**config.mk**
```make
export PLATFORM = asap7
export DESIGN_NAME = ro_puf_ctrl
export DESIGN_NICKNAME = d
export VERILOG_FILES = /design/src/rtl/ro_puf_pkg.sv /design/src/rtl/ro_edge_counter.sv /design/src/rtl/ro_puf_ctrl.sv
export SDC_FILE = /design/constraint.sdc
export NUM_CORES = 1
export LEC_CHECK = 0
export ABC_AREA = 0
export BUFFER_PORTS_ARGS = -buffer_cell BUFx2_ASAP7_75t_R
export CAP_MARGIN = 20
export CORE_ASPECT_RATIO = 0.9
export CORE_MARGIN = 1.2
export CORE_UTILIZATION = 45
export CORNER = TC
export DETAILED_ROUTE_END_ITERATION = 8
export PLACE_DENSITY = 0.66
export SYNTH_ARGS = -nofsm -noshare
export SYNTH_HDL_FRONTEND = slang
export SYNTH_HIERARCHICAL = 1
export SYNTH_MINIMUM_KEEP_SIZE = 0
export SYNTH_SLANG_ARGS = --single-unit
```
**constraint.sdc**
```tcl
# times in ps, capacitances in fF
create_clock -name clk -period 379 [get_ports clk]
set_input_delay 18.95 -clock clk [delete_from_list [all_inputs] [get_ports clk]]
set_output_delay 18.95 -clock clk [all_outputs]
set_load 0.5 [all_outputs]
```
**src/rtl/ro_puf_pkg.sv**
```systemverilog
// Shared types and sizes for the ring-oscillator PUF challenge sequencer.
package ro_puf_pkg;

    localparam int unsigned NUM_RO   = 16;
    localparam int unsigned RO_IDX_W = $clog2(NUM_RO);
    localparam int unsigned CHAL_W   = 2 * RO_IDX_W;

    typedef enum logic [2:0] {
        ST_IDLE,
        ST_SETTLE,
        ST_COUNT,
        ST_COMPARE,
        ST_DONE
    } ro_puf_state_t;

endpackage

```
**src/rtl/ro_edge_counter.sv**
```systemverilog
// Synchronizes one multiplexed oscillator output and counts its rising edges,
// saturating at the counter maximum.
module ro_edge_counter #(
    parameter int unsigned CNT_W = 16
) (
    input  logic             clk,
    input  logic             rst_n,
    input  logic             ro,
    input  logic             clr,
    input  logic             en,
    output logic [CNT_W-1:0] count
);

    localparam logic [CNT_W-1:0] CNT_MAX = '1;

    logic sync1;
    logic sync2;
    logic prev;
    logic rise;

    assign rise = sync2 & ~prev;

    always_ff @(posedge clk or negedge rst_n) begin
        if (!rst_n) begin
            sync1 <= 1'b0;
            sync2 <= 1'b0;
            prev  <= 1'b0;
            count <= '0;
        end else begin
            sync1 <= ro;
            sync2 <= sync1;
            prev  <= sync2;
            if (clr) begin
                count <= '0;
            end else if (en && rise && (count != CNT_MAX)) begin
                count <= count + CNT_W'(1);
            end
        end
    end

endmodule

```
**src/rtl/ro_puf_ctrl.sv**
```systemverilog
// Challenge sequencer: selects two oscillators, settles, counts edges over a
// fixed window and compares the counts into one response bit.
module ro_puf_ctrl
    import ro_puf_pkg::*;
#(
    parameter int unsigned SETTLE_CYCLES = 16,
    parameter int unsigned WINDOW_CYCLES = 1024,
    parameter int unsigned CNT_W         = 16
) (
    input  logic                clk,
    input  logic                rst_n,
    input  logic                start,
    input  logic [CHAL_W-1:0]   challenge,
    input  logic                ro_a,
    input  logic                ro_b,
    output logic [RO_IDX_W-1:0] sel_a,
    output logic [RO_IDX_W-1:0] sel_b,
    output logic                ro_en,
    output logic                busy,
    output logic                done,
    output logic                response,
    output logic                tie,
    output logic                err,
    output logic [CNT_W-1:0]    count_a,
    output logic [CNT_W-1:0]    count_b
);

    localparam int unsigned MAX_CYC = (WINDOW_CYCLES > SETTLE_CYCLES) ? WINDOW_CYCLES : SETTLE_CYCLES;
    localparam int unsigned TMR_W   = $clog2(MAX_CYC) + 1;

    ro_puf_state_t          state;
    logic [TMR_W-1:0]       tmr;
    logic [RO_IDX_W-1:0]    idx_a;
    logic [RO_IDX_W-1:0]    idx_b;
    logic                   cnt_clr;
    logic                   cnt_en;

    assign idx_a   = challenge[CHAL_W-1:RO_IDX_W];
    assign idx_b   = challenge[RO_IDX_W-1:0];
    assign cnt_clr = (state == ST_IDLE) && start;
    assign cnt_en  = (state == ST_COUNT);

    ro_edge_counter #(.CNT_W(CNT_W)) u_cnt_a (
        .clk   (clk),
        .rst_n (rst_n),
        .ro    (ro_a),
        .clr   (cnt_clr),
        .en    (cnt_en),
        .count (count_a)
    );

    ro_edge_counter #(.CNT_W(CNT_W)) u_cnt_b (
        .clk   (clk),
        .rst_n (rst_n),
        .ro    (ro_b),
        .clr   (cnt_clr),
        .en    (cnt_en),
        .count (count_b)
    );

    always_ff @(posedge clk or negedge rst_n) begin
        if (!rst_n) begin
            state    <= ST_IDLE;
            tmr      <= '0;
            sel_a    <= '0;
            sel_b    <= '0;
            ro_en    <= 1'b0;
            busy     <= 1'b0;
            done     <= 1'b0;
            response <= 1'b0;
            tie      <= 1'b0;
            err      <= 1'b0;
        end else begin
            done <= 1'b0;
            case (state)
                ST_IDLE: begin
                    if (start) begin
                        tmr      <= '0;
                        response <= 1'b0;
                        tie      <= 1'b0;
                        // Same oscillator on both sides would compare a ring against itself.
                        if (idx_a == idx_b) begin
                            err   <= 1'b1;
                            done  <= 1'b1;
                            state <= ST_DONE;
                        end else begin
                            err   <= 1'b0;
                            sel_a <= idx_a;
                            sel_b <= idx_b;
                            ro_en <= 1'b1;
                            busy  <= 1'b1;
                            state <= ST_SETTLE;
                        end
                    end
                end
                ST_SETTLE: begin
                    if (tmr == TMR_W'(SETTLE_CYCLES - 1)) begin
                        tmr   <= '0;
                        state <= ST_COUNT;
                    end else begin
                        tmr <= tmr + TMR_W'(1);
                    end
                end
                ST_COUNT: begin
                    if (tmr == TMR_W'(WINDOW_CYCLES - 1)) begin
                        ro_en <= 1'b0;
                        state <= ST_COMPARE;
                    end else begin
                        tmr <= tmr + TMR_W'(1);
                    end
                end
                ST_COMPARE: begin
                    response <= (count_a > count_b);
                    tie      <= (count_a == count_b);
                    busy     <= 1'b0;
                    done     <= 1'b1;
                    state    <= ST_DONE;
                end
                ST_DONE: begin
                    state <= ST_IDLE;
                end
                default: begin
                    state <= ST_IDLE;
                end
            endcase
        end
    end

endmodule

```
Yosys cells after proc, flatten, opt, wreduce, memory -nomap -nowiden
Cells that the tools add are included.
W data, S select, Z words.
- bitwise gates (word level): 5
- equality and inequality tests: 14
- muxes and demuxes: 24
- reduce and logical (&&, ||, !) cells: 18
- magnitude comparators: 1
- $add $sub $neg: 3
- operator list (cell ; number):
    $mux W16 ; 4
    $mux W11 ; 3
    $pmux W11 S3 ; 1
    $add A16 B1 Y16 const B ; 2
    $ne A16 B16 Y1 const B ; 2
    $eq A16 B16 Y1 ; 1
    $gt A16 B16 Y1 ; 1
    $mux W3 ; 4
    $pmux W3 S4 ; 1
    $reduce_and A3 Y1 ; 4
    $add A11 B1 Y11 const B ; 1
    $eq A11 B10 Y1 const B ; 1
    $eq A11 B4 Y1 const B ; 1
    $ne A2 B2 Y1 const B ; 5
    $pmux W1 S2 ; 5
    $reduce_bool A2 Y1 ; 4
    $eq A3 B2 Y1 const B ; 2
    $mux W1 ; 6
    $logic_and A1 B1 Y1 ; 5
    $eq A4 B4 Y1 ; 1
    $reduce_and A2 Y1 ; 2
    $reduce_and A4 Y1 ; 1
    $eq A3 B1 Y1 const B ; 1
    $logic_not A3 Y1 ; 1
    3 further kinds ; 6
- register bits: 66
- output and inout bits: 46
- input port bits: 13
- logic and storage cells: 83

Longest topological paths before layout
Gate-level depths: netlist of the first run.
- word-level depth: 6
- mapped depth: 9
- depth with buffers taken out: 8

Hierarchy
Netlist of the first run, hierarchy kept.
- modules (own cells, without submodules) (module ; seq. area each (µm²) ; cells each ; instances ; area each (µm²)):
    ro_puf_ctrl ; 10.614 ; 221 ; 1 ; 28.562
    ro_edge_counter ; 7.203 ; 98 ; 2 ; 14.186

Least setup slack after synthesis of the first run
Ideal clock, no wire load.
- kind: flip-flop to flip-flop
- start point: reg tmr[0]
- end point: reg tmr[10]
- stages on the path, launching flop included: 8
- setup slack: 68.9 ps
- data required time: 358.1 ps
- buffers on the path: 1
- library setup time: 20.9 ps
- period minus slack after synthesis: 310.1 ps
- arrival time: 289.2 ps
- cells stage by stage: DFFASRHQNx1 -> OR4x2 -> OR5x1 -> AO21x2 -> NAND2x2 -> BUFx6f -> AO21x1 -> AO32x2
- cells in the longest elaborated chain, start to end: 3
- elaborated cells on any way between the ends: 8
- classes of those cells: 1 x add/sub; 3 x eq/ne; 3 x mux; 1 x reduce/logical
- RTL lines (item ; RTL line ; RTL):
    from (decl) ; ro_puf_ctrl.sv:32 ; logic [TMR_W-1:0] tmr;
    from (signal assigned) ; ro_puf_ctrl.sv:101 ; tmr <= tmr + TMR_W'(1);
    from (signal assigned) ; ro_puf_ctrl.sv:109 ; tmr <= tmr + TMR_W'(1);
    $add A11 B1 Y11, or another cell as far along ; ro_puf_ctrl.sv:101, ro_puf_ctrl.sv:109 ;
    $mux W11, or another cell as far along ; ro_puf_ctrl.sv:105 ; if (tmr == TMR_W'(WINDOW_CYCLES - 1)) begin
    $pmux W11 S3 / $reduce_and A3 Y1 (equally long branches) ; n/a ;
Several ways; a longest one is shown, not always the timed one. The select of a mux whose other input is x is not followed.
A chain may end at the register's enable or synchronous reset.

Final worst setup path of the first run
- start point: reg state[0]
- end point: reg u_cnt_b.count[0]
- cells in the longest elaborated chain, start to end: 4
- elaborated cells on any way between the ends: 7
- classes of those cells: 1 x eq/ne; 1 x mux; 5 x reduce/logical
- RTL lines (item ; RTL line ; RTL):
    from (decl) ; ro_puf_ctrl.sv:31 ; ro_puf_state_t state;
    from (signal assigned) ; ro_puf_ctrl.sv:63 ; state <= ST_IDLE;
    from (signal assigned) ; ro_puf_ctrl.sv:85 ; state <= ST_DONE;
    from (signal assigned) ; ro_puf_ctrl.sv:92 ; state <= ST_SETTLE;
    $eq A3 B2 Y1 ; ro_puf_ctrl.sv:41 ; assign cnt_en = (state == ST_COUNT);
    via cnt_en ; ro_puf_ctrl.sv:36 ; logic cnt_en;
    $logic_and A1 B1 Y1 (2 in series) ; ro_edge_counter.sv:35 ; end else if (en && rise && (count != CNT_MAX)) begin
    $reduce_bool A2 Y1 (no source line) ; n/a ;
    to (signal assigned) ; ro_edge_counter.sv:36 ; count <= count + CNT_W'(1);
    to (decl) ; ro_edge_counter.sv:11 ; output logic [CNT_W-1:0] count
The timed path passes the listed nets, and every way through them passes these cells.

==> results of run 1 <==
-- tightest hold or removal path: stages --
cell     delay, ps
BUFx2           15
BUFx2           19
INVx1            9
NAND2x1          8
OA21x2          15
-- registers in the layout, indices dropped and copies added (netlist names), 3 cells and up --
| register | cells |
|---|---|
| sel_a | 4 |
| sel_b | 4 |
| state | 3 |
| tmr | 11 |
| u_cnt_a/count | 16 |
| u_cnt_b/count | 16 |
-- power by group --
| part | switching [mW] | internal, mW |
|---|---|---|
| Clock | 0.0703 | 0.0834 |
| Combinational | 0.140 | 0.152 |
| Sequential | 0.0419 | 0.203 |
-- Yosys cell counts (12+ instances only) --
cell,n
INVx1,83
AND2x2,17
OA21x2,12
OA211x2,14
AND3x1,14
OR4x1,19
DFFASRHQNx1,66
AO21x1,31
OR3x1,15
OR2x2,14
XNOR2x2,14
NOR2x1,17
NAND2x1,17
OAI21x1,21
-- worst min-delay path by stage --
| stage | start | end | slack [ps] | cells past startpoint |
|---|---|---|---|---|
| 2_1_floorplan | rst_n | busy | -2 | 0 |
| 3_3_place_gp | ro_b | u_cnt_b/sync1 | 24 | 1 |
| 3_5_place_dp | ro_b | u_cnt_b/sync1 | 24 | 1 |
| 4_1_cts | challenge[6] | sel_a[2] | 4 | 5 |
| 5_1_grt | ro_a | u_cnt_a/sync1 | 2 | 4 |
| 6_report | challenge[6] | sel_a[2] | 6 | 5 |
-- layer usage --
metal,track usage (%),vias to the layer above
M3,14.98,220
M1,-,1635
M7,0,-
M4,3.081,60
M2,17.27,2290
M6,0,0
M5,2.612,0
-- logic make-up after synthesis --
| group | synth area share, % |
|---|---|
| other cells | 0.2305 |
| xor+xnor | 7.042 |
| simple gates | 21.69 |
| compound gates | 18.49 |
| flops | 43.94 |
| fa+ha+maj | 0.6914 |
| buf+inv | 7.913 |
-- cell type report --
cell class | instances | share of cell area (%)
multi-input combinational | 255 | 39.33
sequential | 66 | 36.07
timing repair buffer | 88 | 9.418
inverter | 83 | 5.234
tie | 66 | 4.162
tap | 76 | 3.195
clock buffer | 14 | 2.481
clock inverter | 1 | 0.1051
-- per-stage QoR --
| step | std cells | instance area [um2] | total power, mW | hold slack [ps] |
|---|---|---|---|---|
| global route | 649 | 69.36 | 0.7229 | 1.508 |
| CTS | 649 | 69.36 | 0.6969 | 4.330 |
| floorplan | 480 | 59.69 | 0.4910 | -2.213 |
| global placement | 608 | 65.67 | 0.5358 | 24.36 |
| detailed placement | 608 | 65.67 | 0.5397 | 24.44 |
| finish | 649 | 69.36 | 0.6915 | 5.788 |
-- layout by cell type, fill, tap and decap left out, drive strengths merged --
cell       netlist  layout
AO22             2       2
NAND2           19      19
AOI21            3       3
DFFASRHQN       66      66
OA22             2       2
AND3            14      14
AND4             3       3
OA21            12      12
AO211            1       1
TIEHI            3      66
OR2             14      14
OAI21           21      21
AO221            2       2
XOR2            11      11
OR4             20      20
AND2            18      18
OR3             15      15
BUF             10     102
AO32             5       5
NOR2            17      17
MAJ              3       3
XNOR2           14      14
AOI22            1       1
OR5             10      10
NOR3             1       1
INV             83      84
OA211           14      14
AO31             1       1
AO21            32      32
==> reports/results.ini, run 1 <==
[route]
ant_nets=0
drt-vias-per-instance=6.479
wire_per_inst_um=1.721
highest_layer=M5
drt_iter0_markers=116
first_pass_iters=4
wl_m3_um=538
drc=0
wl_m4_um=79
vias=4205
wl_m2_um=454
drt_wl_total_um=1117

[clock_network]
cts_hold_buf=26
cts_tree=built
cts-resized-gates=0
cts_root_buf=BUFx4
clock_sinks=66
postCtsSetupRepairBufs=0
clk_pin_slew_worst_paths_ps=21
clockBufferDepth=2
htreeDepth=3
numCtsBuffers=9
clock_latency_ps=64

[worst_setup_path]
cp_num_buf_inv=0
worstSetupPathType=reg -> reg
startpoint_type=register
reg2regPathDepth=7
required_ps=424
slowest_stage=DFFASRHQNx1
end_kind=register
path_cells=NAND2x1, NOR2x1, NAND2x1, OR2x2, AO21x1, XNOR2x2, AND2x2
crit_path_frequent_cell=NAND2x1
cp_max_fo=11
r2r_end=u_cnt_b/count[0]
arrival_ps=385
critPathLaunch=state[0]
cp.depth=7
max_stage_delay_ps=83
crit_path_end=u_cnt_b/count[0]
cpLargestDelayFamily=simple AND/OR/NAND/NOR gates
reg2reg_from=state[0]
r2r_setup_slack_ps=39

[floorplanning]
start_util_pct=47.14
die_w_um=14.26
die_y_um=13.07
core_um2=120.8
dieArea_um2=186.3
io_pins=59
placementRows=38

[synth]
synth-seq-cells=66
ys_types=35
synth_cells=417
syn-cell-area_um2=56.94
synth.avg_cell_area_um2=0.1365
ys.warnings.count=34
yosysTopAreaCellShare_pct=43.94
yosys-top-cells-area=DFFASRHQNx1, INVx1, AO21x1, OAI21x1, XNOR2x2
ys_seq_area_share_pct=43.94
ys.flop_type=DFFASRHQNx1
synth_largest_area_cell=DFFASRHQNx1
synth-async-reset-ratio_pct=100.0

[global_route]
grt_pass1_wl_um=1861
grt_overflow=0
grtUsageTotal_pct=7.732
grt_max_degree=37
grt_pass1_vias=3952

[layout]
ff_latch_area_um2=25.02
antennaDiodeCount=0
post-route-util_pct=57.42
multiInputGateArea_um2=27.28
drive_above_1_share_pct=34.55
fillers=685
nets=582
syn_to_final_growth_pct=21.82

[sta]
layout_min_cycle_time_ps=339.9
fmax_mhz=2942
final.setup.tns_ps=0
drv_slew=0
worst_slack_ps=39.11
report.final.setup_viol=0
hold_viol_final=0
slew_headroom_pct=56.89
min_period_over_period_pct=89.68
tightest_slew_ps=138.0
finalClockSkew_ps=3.889
rsz0062_at_grt=no

[run_status]
status=finished clean

[placement]
dp_hpwl_um=856.9
gp_congestion=0.5924
dp_slack_ps=47.89
port_buffers=58

[power_and_ir_drop]
leakage_nw=54.08
p_per_area_nw_per_um2=9970
max-vdd-ir-drop_uv=3386

[run]
drv_cap=0

[worst_hold_path]
hold_class=in -> reg

Note: power is estimated with default switching activity, not from simulation.
==> run 2, diff against run 1 <==
--- a/config.mk
+++ b/config.mk
@@ -8,11 +8,12 @@
 export ABC_AREA = 0
 export BUFFER_PORTS_ARGS = -buffer_cell BUFx2_ASAP7_75t_R
 export CAP_MARGIN = 20
-export CORE_ASPECT_RATIO = 0.9
+export CORE_ASPECT_RATIO = 0.75
 export CORE_MARGIN = 1.2
 export CORE_UTILIZATION = 45
 export CORNER = TC
 export DETAILED_ROUTE_END_ITERATION = 8
+export HOLD_SLACK_MARGIN = 8.0
 export PLACE_DENSITY = 0.66
 export SYNTH_ARGS = -nofsm -noshare
 export SYNTH_HDL_FRONTEND = slang
==> constraint.sdc (replaced) <==
# times in ps, capacitances in fF
create_clock -name clk -period 440 [get_ports clk]
set_input_delay 22 -clock clk [delete_from_list [all_inputs] [get_ports clk]]
set_output_delay 22 -clock clk [all_outputs]
set_load 0.5 [all_outputs]
==> run 2 against run 1 <==
Die area rose by 0.27%. Sequential share of layout area rose by 0.12 points. Global-route usage rose by 0.13 points. Cell count fell by 0.92%. Non-clock buffer count fell by 1. Clock power fell by 10%. Core utilization fell by 0.75 points.
==> reports/results.ini, run 2 (synthesis gave the netlist of run 1 again) <==
[clock_network]
clockBufferDepth=2
postCtsSetupRepairBufs=0
clock_sinks=66
clk_pin_slew_worst_paths_ps=23
cts_tree=built
htreeDepth=3
numCtsBuffers=9
clock_latency_ps=63
cts_root_buf=BUFx4

[floorplanning]
die_w_um=15.39
start_util_pct=46.68
dieArea_um2=186.8
placementRows=35
io_pins=59
die_y_um=12.14
core_um2=122.0

[placement]
port_buffers=58
gp_congestion=0.6154
dp_slack_ps=94.61
dp_hpwl_um=857

[layout]
nets=581
antennaDiodeCount=0
reg_top3=u_cnt_a/count x16, u_cnt_b/count x16, tmr x11
layout_common_cells=BUFx2, INVx1, DFFASRHQNx1, TIEHIx1, AO21x1
fillers=640
multiInputGateArea_um2=27.28
ff_latch_area_um2=25.02
drive_above_1_share_pct=34.55
syn_to_final_growth_pct=21.41
post-route-util_pct=56.68
layout_commonest_cell=BUFx2

[worst_setup_path]
critPathLaunch=state[2]
end_kind=register
worstSetupPathType=reg -> reg
startpoint_type=register
arrival_ps=399
cp_max_fo=11
required_ps=484
reg2reg_from=state[2]

[route]
drt_wl_total_um=1154
wl_m2_um=479
ant_nets=0
drt-vias-per-instance=6.684
highest_layer=M5
drt_iter0_markers=124
drc=0
first_pass_iters=4
wl_m4_um=76
wl_m3_um=542
vias=4298
wire_per_inst_um=1.795

[global_route]
grt_pass1_wl_um=1901
grt_max_degree=42
grt_overflow=0
grtUsageTotal_pct=7.857
grt_pass1_vias=3909

[worst_hold_path]
hold_class=in -> async

[power_and_ir_drop]
leakage_nw=53.89
p_per_area_nw_per_um2=8698
max-vdd-ir-drop_uv=2613

[sta]
final.setup.tns_ps=0
finalClockSkew_ps=4.281
report.final.setup_viol=0
fmax_mhz=2819
rsz0062_at_grt=no
drv_slew=0
layout_min_cycle_time_ps=354.7
slew_headroom_pct=38.84
tightest_slew_ps=195.7
hold_viol_final=0
worst_slack_ps=85.33
min_period_over_period_pct=80.61

[run_status]
status=finished clean

[run]
drv_cap=0

[run 2: repair_timing]
action	in CTS	in global routing
hold endpoints to repair	51	0
gates resized for setup	0	0
setup endpoints to repair	0	0
hold buffers	27	0
[run 2: power by group]
group	internal [mW]	total (mW)	leakage, nW	switching [mW]
combinational	0.129	0.249	41.4	0.120
sequential	0.175	0.213	10.1	0.0385
clock	0.0734	0.138	2.40	0.0651
[run 2: layer usage]
metal  global-route usage (%)  vias to the layer above
M7                          0                        -
M6                          0                        0
M5                      2.893                        0
M4                      2.381                       65
M3                      14.41                      209
M2                      19.06                     2390
M1                          -                     1634
[run 2: stage by stage]
stage	cell area (um2)	instances	hold WS (ps)	power, mW
after floorplan	59.69	480	0.8373	0.4229
after global placement	65.26	600	27.48	0.4591
after detailed placement	65.26	600	27.60	0.4632
after CTS	69.12	643	9.189	0.6047
after global routing	69.12	643	9.141	0.6265
final	69.12	643	6.598	0.6012
[run 2: final timing paths]
| check | depth (start not counted) | slack (ps) | end |
|---|---|---|---|
| worst max-delay path | 7 | 85 | u_cnt_b/count[0] |
| worst min-delay path | 2 | 7 | response |
| worst max register to register | 7 | 85 | u_cnt_b/count[0] |
| worst min register to register | 1 | 46 | u_cnt_a/sync2 |
| max in group asynchronous | 3 | 322 | u_cnt_a/count[15] |
| min in group clk | 4 | 13 | sel_a[0] |
[run 2: final cells by class]
| class | count | area share, % |
|---|---|---|
| tie cells | 66 | 4.176 |
| flip-flops and latches | 66 | 36.19 |
| well taps | 70 | 2.953 |
| multi-input cells | 255 | 39.46 |
| clock buffers | 13 | 2.426 |
| clock inverters | 3 | 0.3164 |
| inverters | 83 | 5.252 |
| repair buffers | 87 | 9.217 |
[run 2: critical path: stages, from the launching register on]
cell	delay, ps
DFFASRHQNx1	95
NAND2x1	42
NOR2x1	28
NAND2x1	27
OR2x2	31
AO21x1	52
XNOR2x2	40
AND2x2	19
==> run 3, diff against run 2 <==
--- a/config.mk
+++ b/config.mk
@@ -5,7 +5,7 @@
 export SDC_FILE = /design/constraint.sdc
 export NUM_CORES = 1
 export LEC_CHECK = 0
-export ABC_AREA = 0
+export ABC_AREA = 1
 export BUFFER_PORTS_ARGS = -buffer_cell BUFx2_ASAP7_75t_R
 export CAP_MARGIN = 20
 export CORE_ASPECT_RATIO = 0.75
@@ -14,7 +14,7 @@
 export CORNER = TC
 export DETAILED_ROUTE_END_ITERATION = 8
 export HOLD_SLACK_MARGIN = 8.0
-export PLACE_DENSITY = 0.66
+export PLACE_DENSITY = 0.68
 export SYNTH_ARGS = -nofsm -noshare
 export SYNTH_HDL_FRONTEND = slang
 export SYNTH_HIERARCHICAL = 1
==> constraint.sdc (replaced) <==
# times in ps, capacitances in fF
create_clock -name clk -period 310 [get_ports clk]
set_input_delay 15.5 -clock clk [delete_from_list [all_inputs] [get_ports clk]]
set_output_delay 15.5 -clock clk [all_outputs]
set_load 0.5 [all_outputs]
==> run 3 against run 2 <==
Critical path depth is the same. Critical path type unchanged. Via count grew 22%. Synthesized cell count grew 40%. Core utilization shrank 0.95 points. Total power shrank 37%. Clock power grew 37%. Cell count grew 33%. Worst hold slack gained 6.4 ps. Global-route usage is essentially flat. Highest routed layer unchanged.
==> reports/results.ini, run 3 <==
[sta]
drv_slew=0
slew_headroom_pct=59.05
report.final.setup_viol=0
rsz0062_at_grt=no
layout_min_cycle_time_ps=294.1
finalClockSkew_ps=4.434
fmax_mhz=3400
final.setup.tns_ps=0
tightest_slew_ps=131.0
min_period_over_period_pct=94.89
hold_viol_final=0

[floorplanning]
dieArea_um2=233.2
placementRows=40
start_util_pct=46.51
die_w_um=17.24
io_pins=59
core_um2=159.8
die_y_um=13.53

[worst_setup_path]
reg2regPathDepth=7
arrival_ps=340
critPathLaunch=tmr[0]
max_stage_delay_ps=78
reg2reg_from=tmr[0]
required_ps=356
startpoint_type=register
slowest_stage=DFFASRHQNx1
cp_max_fo=9
cp_num_buf_inv=0
path_cells=NOR2x2, NAND2x2, NOR2x2, NAND3x2, AOI21x1, OR3x1, NAND2x2
r2r_end=tmr[5]
worstSetupPathType=reg -> reg
cpLargestDelayFamily=simple AND/OR/NAND/NOR gates
r2r_setup_slack_ps=16
end_kind=register

[global_route]
busiest_layer=M2
grtUsageTotal_pct=7.807
grtUsagem3_pct=15.04
m4_usage_pct=1.878
grt_max_degree=39
grt_use_m2_pct=18.81
grt_overflow=0
grt_pass1_wl_um=2354
grt_pass1_vias=4840

[placement]
gp_congestion=0.5724
dp_hpwl_um=1118
port_buffers=58
dp.cells=800

[synth]
ys.flop_type=DFFASRHQNx1
yosys-top-cells-area=DFFASRHQNx1, NOR2x1, NAND2x1, OAI21x1, INVx1
yosysMostFrequentCell=INVx1
synth-seq-cells=66
ys_types=33
yosysTopAreaCellShare_pct=33.67
ys_seq_area_share_pct=33.67
synth-async-reset-ratio_pct=100.0
yosys-top-cells-count=INVx1, NOR2x1, NAND2x1
synth_cells=582
synth.avg_cell_area_um2=0.1277
syn-cell-area_um2=74.31
ys.warnings.count=34
synth_largest_area_cell=DFFASRHQNx1

[power_and_ir_drop]
max-vdd-ir-drop_uv=2129
p_per_area_nw_per_um2=4275
leakage_nw=83.55
sequentialPowerShare_pct=43.9
sw_frac_of_total_pct=28.92
power_frac_clock_pct=49.6
p_comb_share_pct=6.5
p_int_uw=270.5
power.switching_uw=110.1

[route]
first_pass_iters=3
ant_nets=0
drt-vias-per-instance=6.171
wire_per_inst_um=1.680
vias=5258
wl_m4_um=88
wl_m2_um=603
drc=0
drt_wl_total_um=1431
wl_m3_um=685
drt_iter0_markers=76

[clock_network]
htreeDepth=3
clock_latency_ps=64
clock_sinks=66
clockBufferDepth=2
numCtsBuffers=9
clk_pin_slew_worst_paths_ps=22
cts_root_buf=BUFx4
cts_tree=built

[run]
drv_cap=0

[layout]
syn_to_final_growth_pct=19.84
stdcell_count=852
drive_above_1_share_pct=29.27
reg_top3=u_cnt_a/count x16, u_cnt_b/count x16, tmr x11
layout_common_cells=INVx1, BUFx2, NOR2x1
antennaDiodeCount=0
nets=780
layout_commonest_cell=INVx1

[worst_hold_path]
hold_class=in -> async

[run_status]
status=finished clean

## run 3: cell count changes after synthesis, moves of 15 or more
| cell | before | now |
|---|---|---|
| AO21x1 | 31 | 16 |
| AOI21x1 | 3 | 28 |
| OAI21x1 | 21 | 46 |
| NOR2x1 | 17 | 87 |
| INVx1 | 83 | 105 |
| NAND2x1 | 17 | 82 |
| OR4x1 | 19 | 0 |
## run 3: how the worst max path moves through the flow
stage,end,cells past startpoint
after floorplan,u_cnt_b/count[8],9
after detailed placement,ro_en,7
after CTS,tmr[5],7
final,tmr[5],7
after global placement,ro_en,7
after global routing,tmr[5],7
## run 3: repair_timing
item / in CTS / in global routing
gates resized for setup: 0 / 0
hold buffers: 36 / 0
hold endpoints to repair: 38 / 0
setup buffers: 0 / 0
## run 3: logic make-up after synthesis
kind of cell             after synthesis  share of synthesized area, %
buffers and inverters                123                         9.123
flip-flops                            66                         33.67
AND/OR/NAND/NOR                      262                         35.63
adder cells (fa/ha/maj)                6                         1.059
XOR/XNOR                              25                         5.395
AO/OA/AOI/OAI                         97                         14.95
other                                  3                        0.1766
## run 3: final cells by class
class,count,area (um2)
inverter,107,4.724
tie,66,2.887
timing repair buffer,127,9.914
clock buffer,13,1.545
tap,80,2.333
clock inverter,3,0.2479
multi-input combinational,390,42.38
sequential,66,25.02
fill,876,70.74
## run 3: worst reg2reg max path, delay by kind of cell (launching register included)
kind               cells  stage delay (ps)
and+or+nand+nor        6              166
AOI/OAI and AO/OA      1               34
DFF                    1               77
## run 3: per-stage QoR
step / util, % / hold slack, ps / area [um2] / worst slack (ps) / total power [mW]
floorplan: - / -5.663 / 77.07 / 32.38 / 0.1817
global placement: 52.97 / 21.02 / 84.64 / 24.58 / 0.1909
detailed placement: 52.97 / 21.00 / 84.64 / 16.28 / 0.1910
CTS: 55.73 / 14.03 / 89.05 / 17.43 / 0.3847
global route: 55.73 / 12.04 / 89.05 / 5.985 / 0.3948
finish: 55.73 / 13.03 / 89.05 / 15.86 / 0.3807
## run 3: metal layers
layer  share of wire [%]  vias to the layer above
M7                     0                        -
M6                     0                        0
M5                   3.7                        0
M4                   6.1                       56
M3                    48                      218
M2                    42                     2898
M1                     -                     2086
## run 3: power groups by stage
stage / sequential, mW / combinational [mW] / clock [mW]
2_1_floorplan: 0.173 / 0.00914 / 0
3_3_place_gp: 0.172 / 0.0184 / 0
3_5_place_dp: 0.173 / 0.0185 / 0
4_1_cts: 0.167 / 0.0245 / 0.193
5_1_grt: 0.167 / 0.0265 / 0.201
6_report: 0.167 / 0.0247 / 0.189
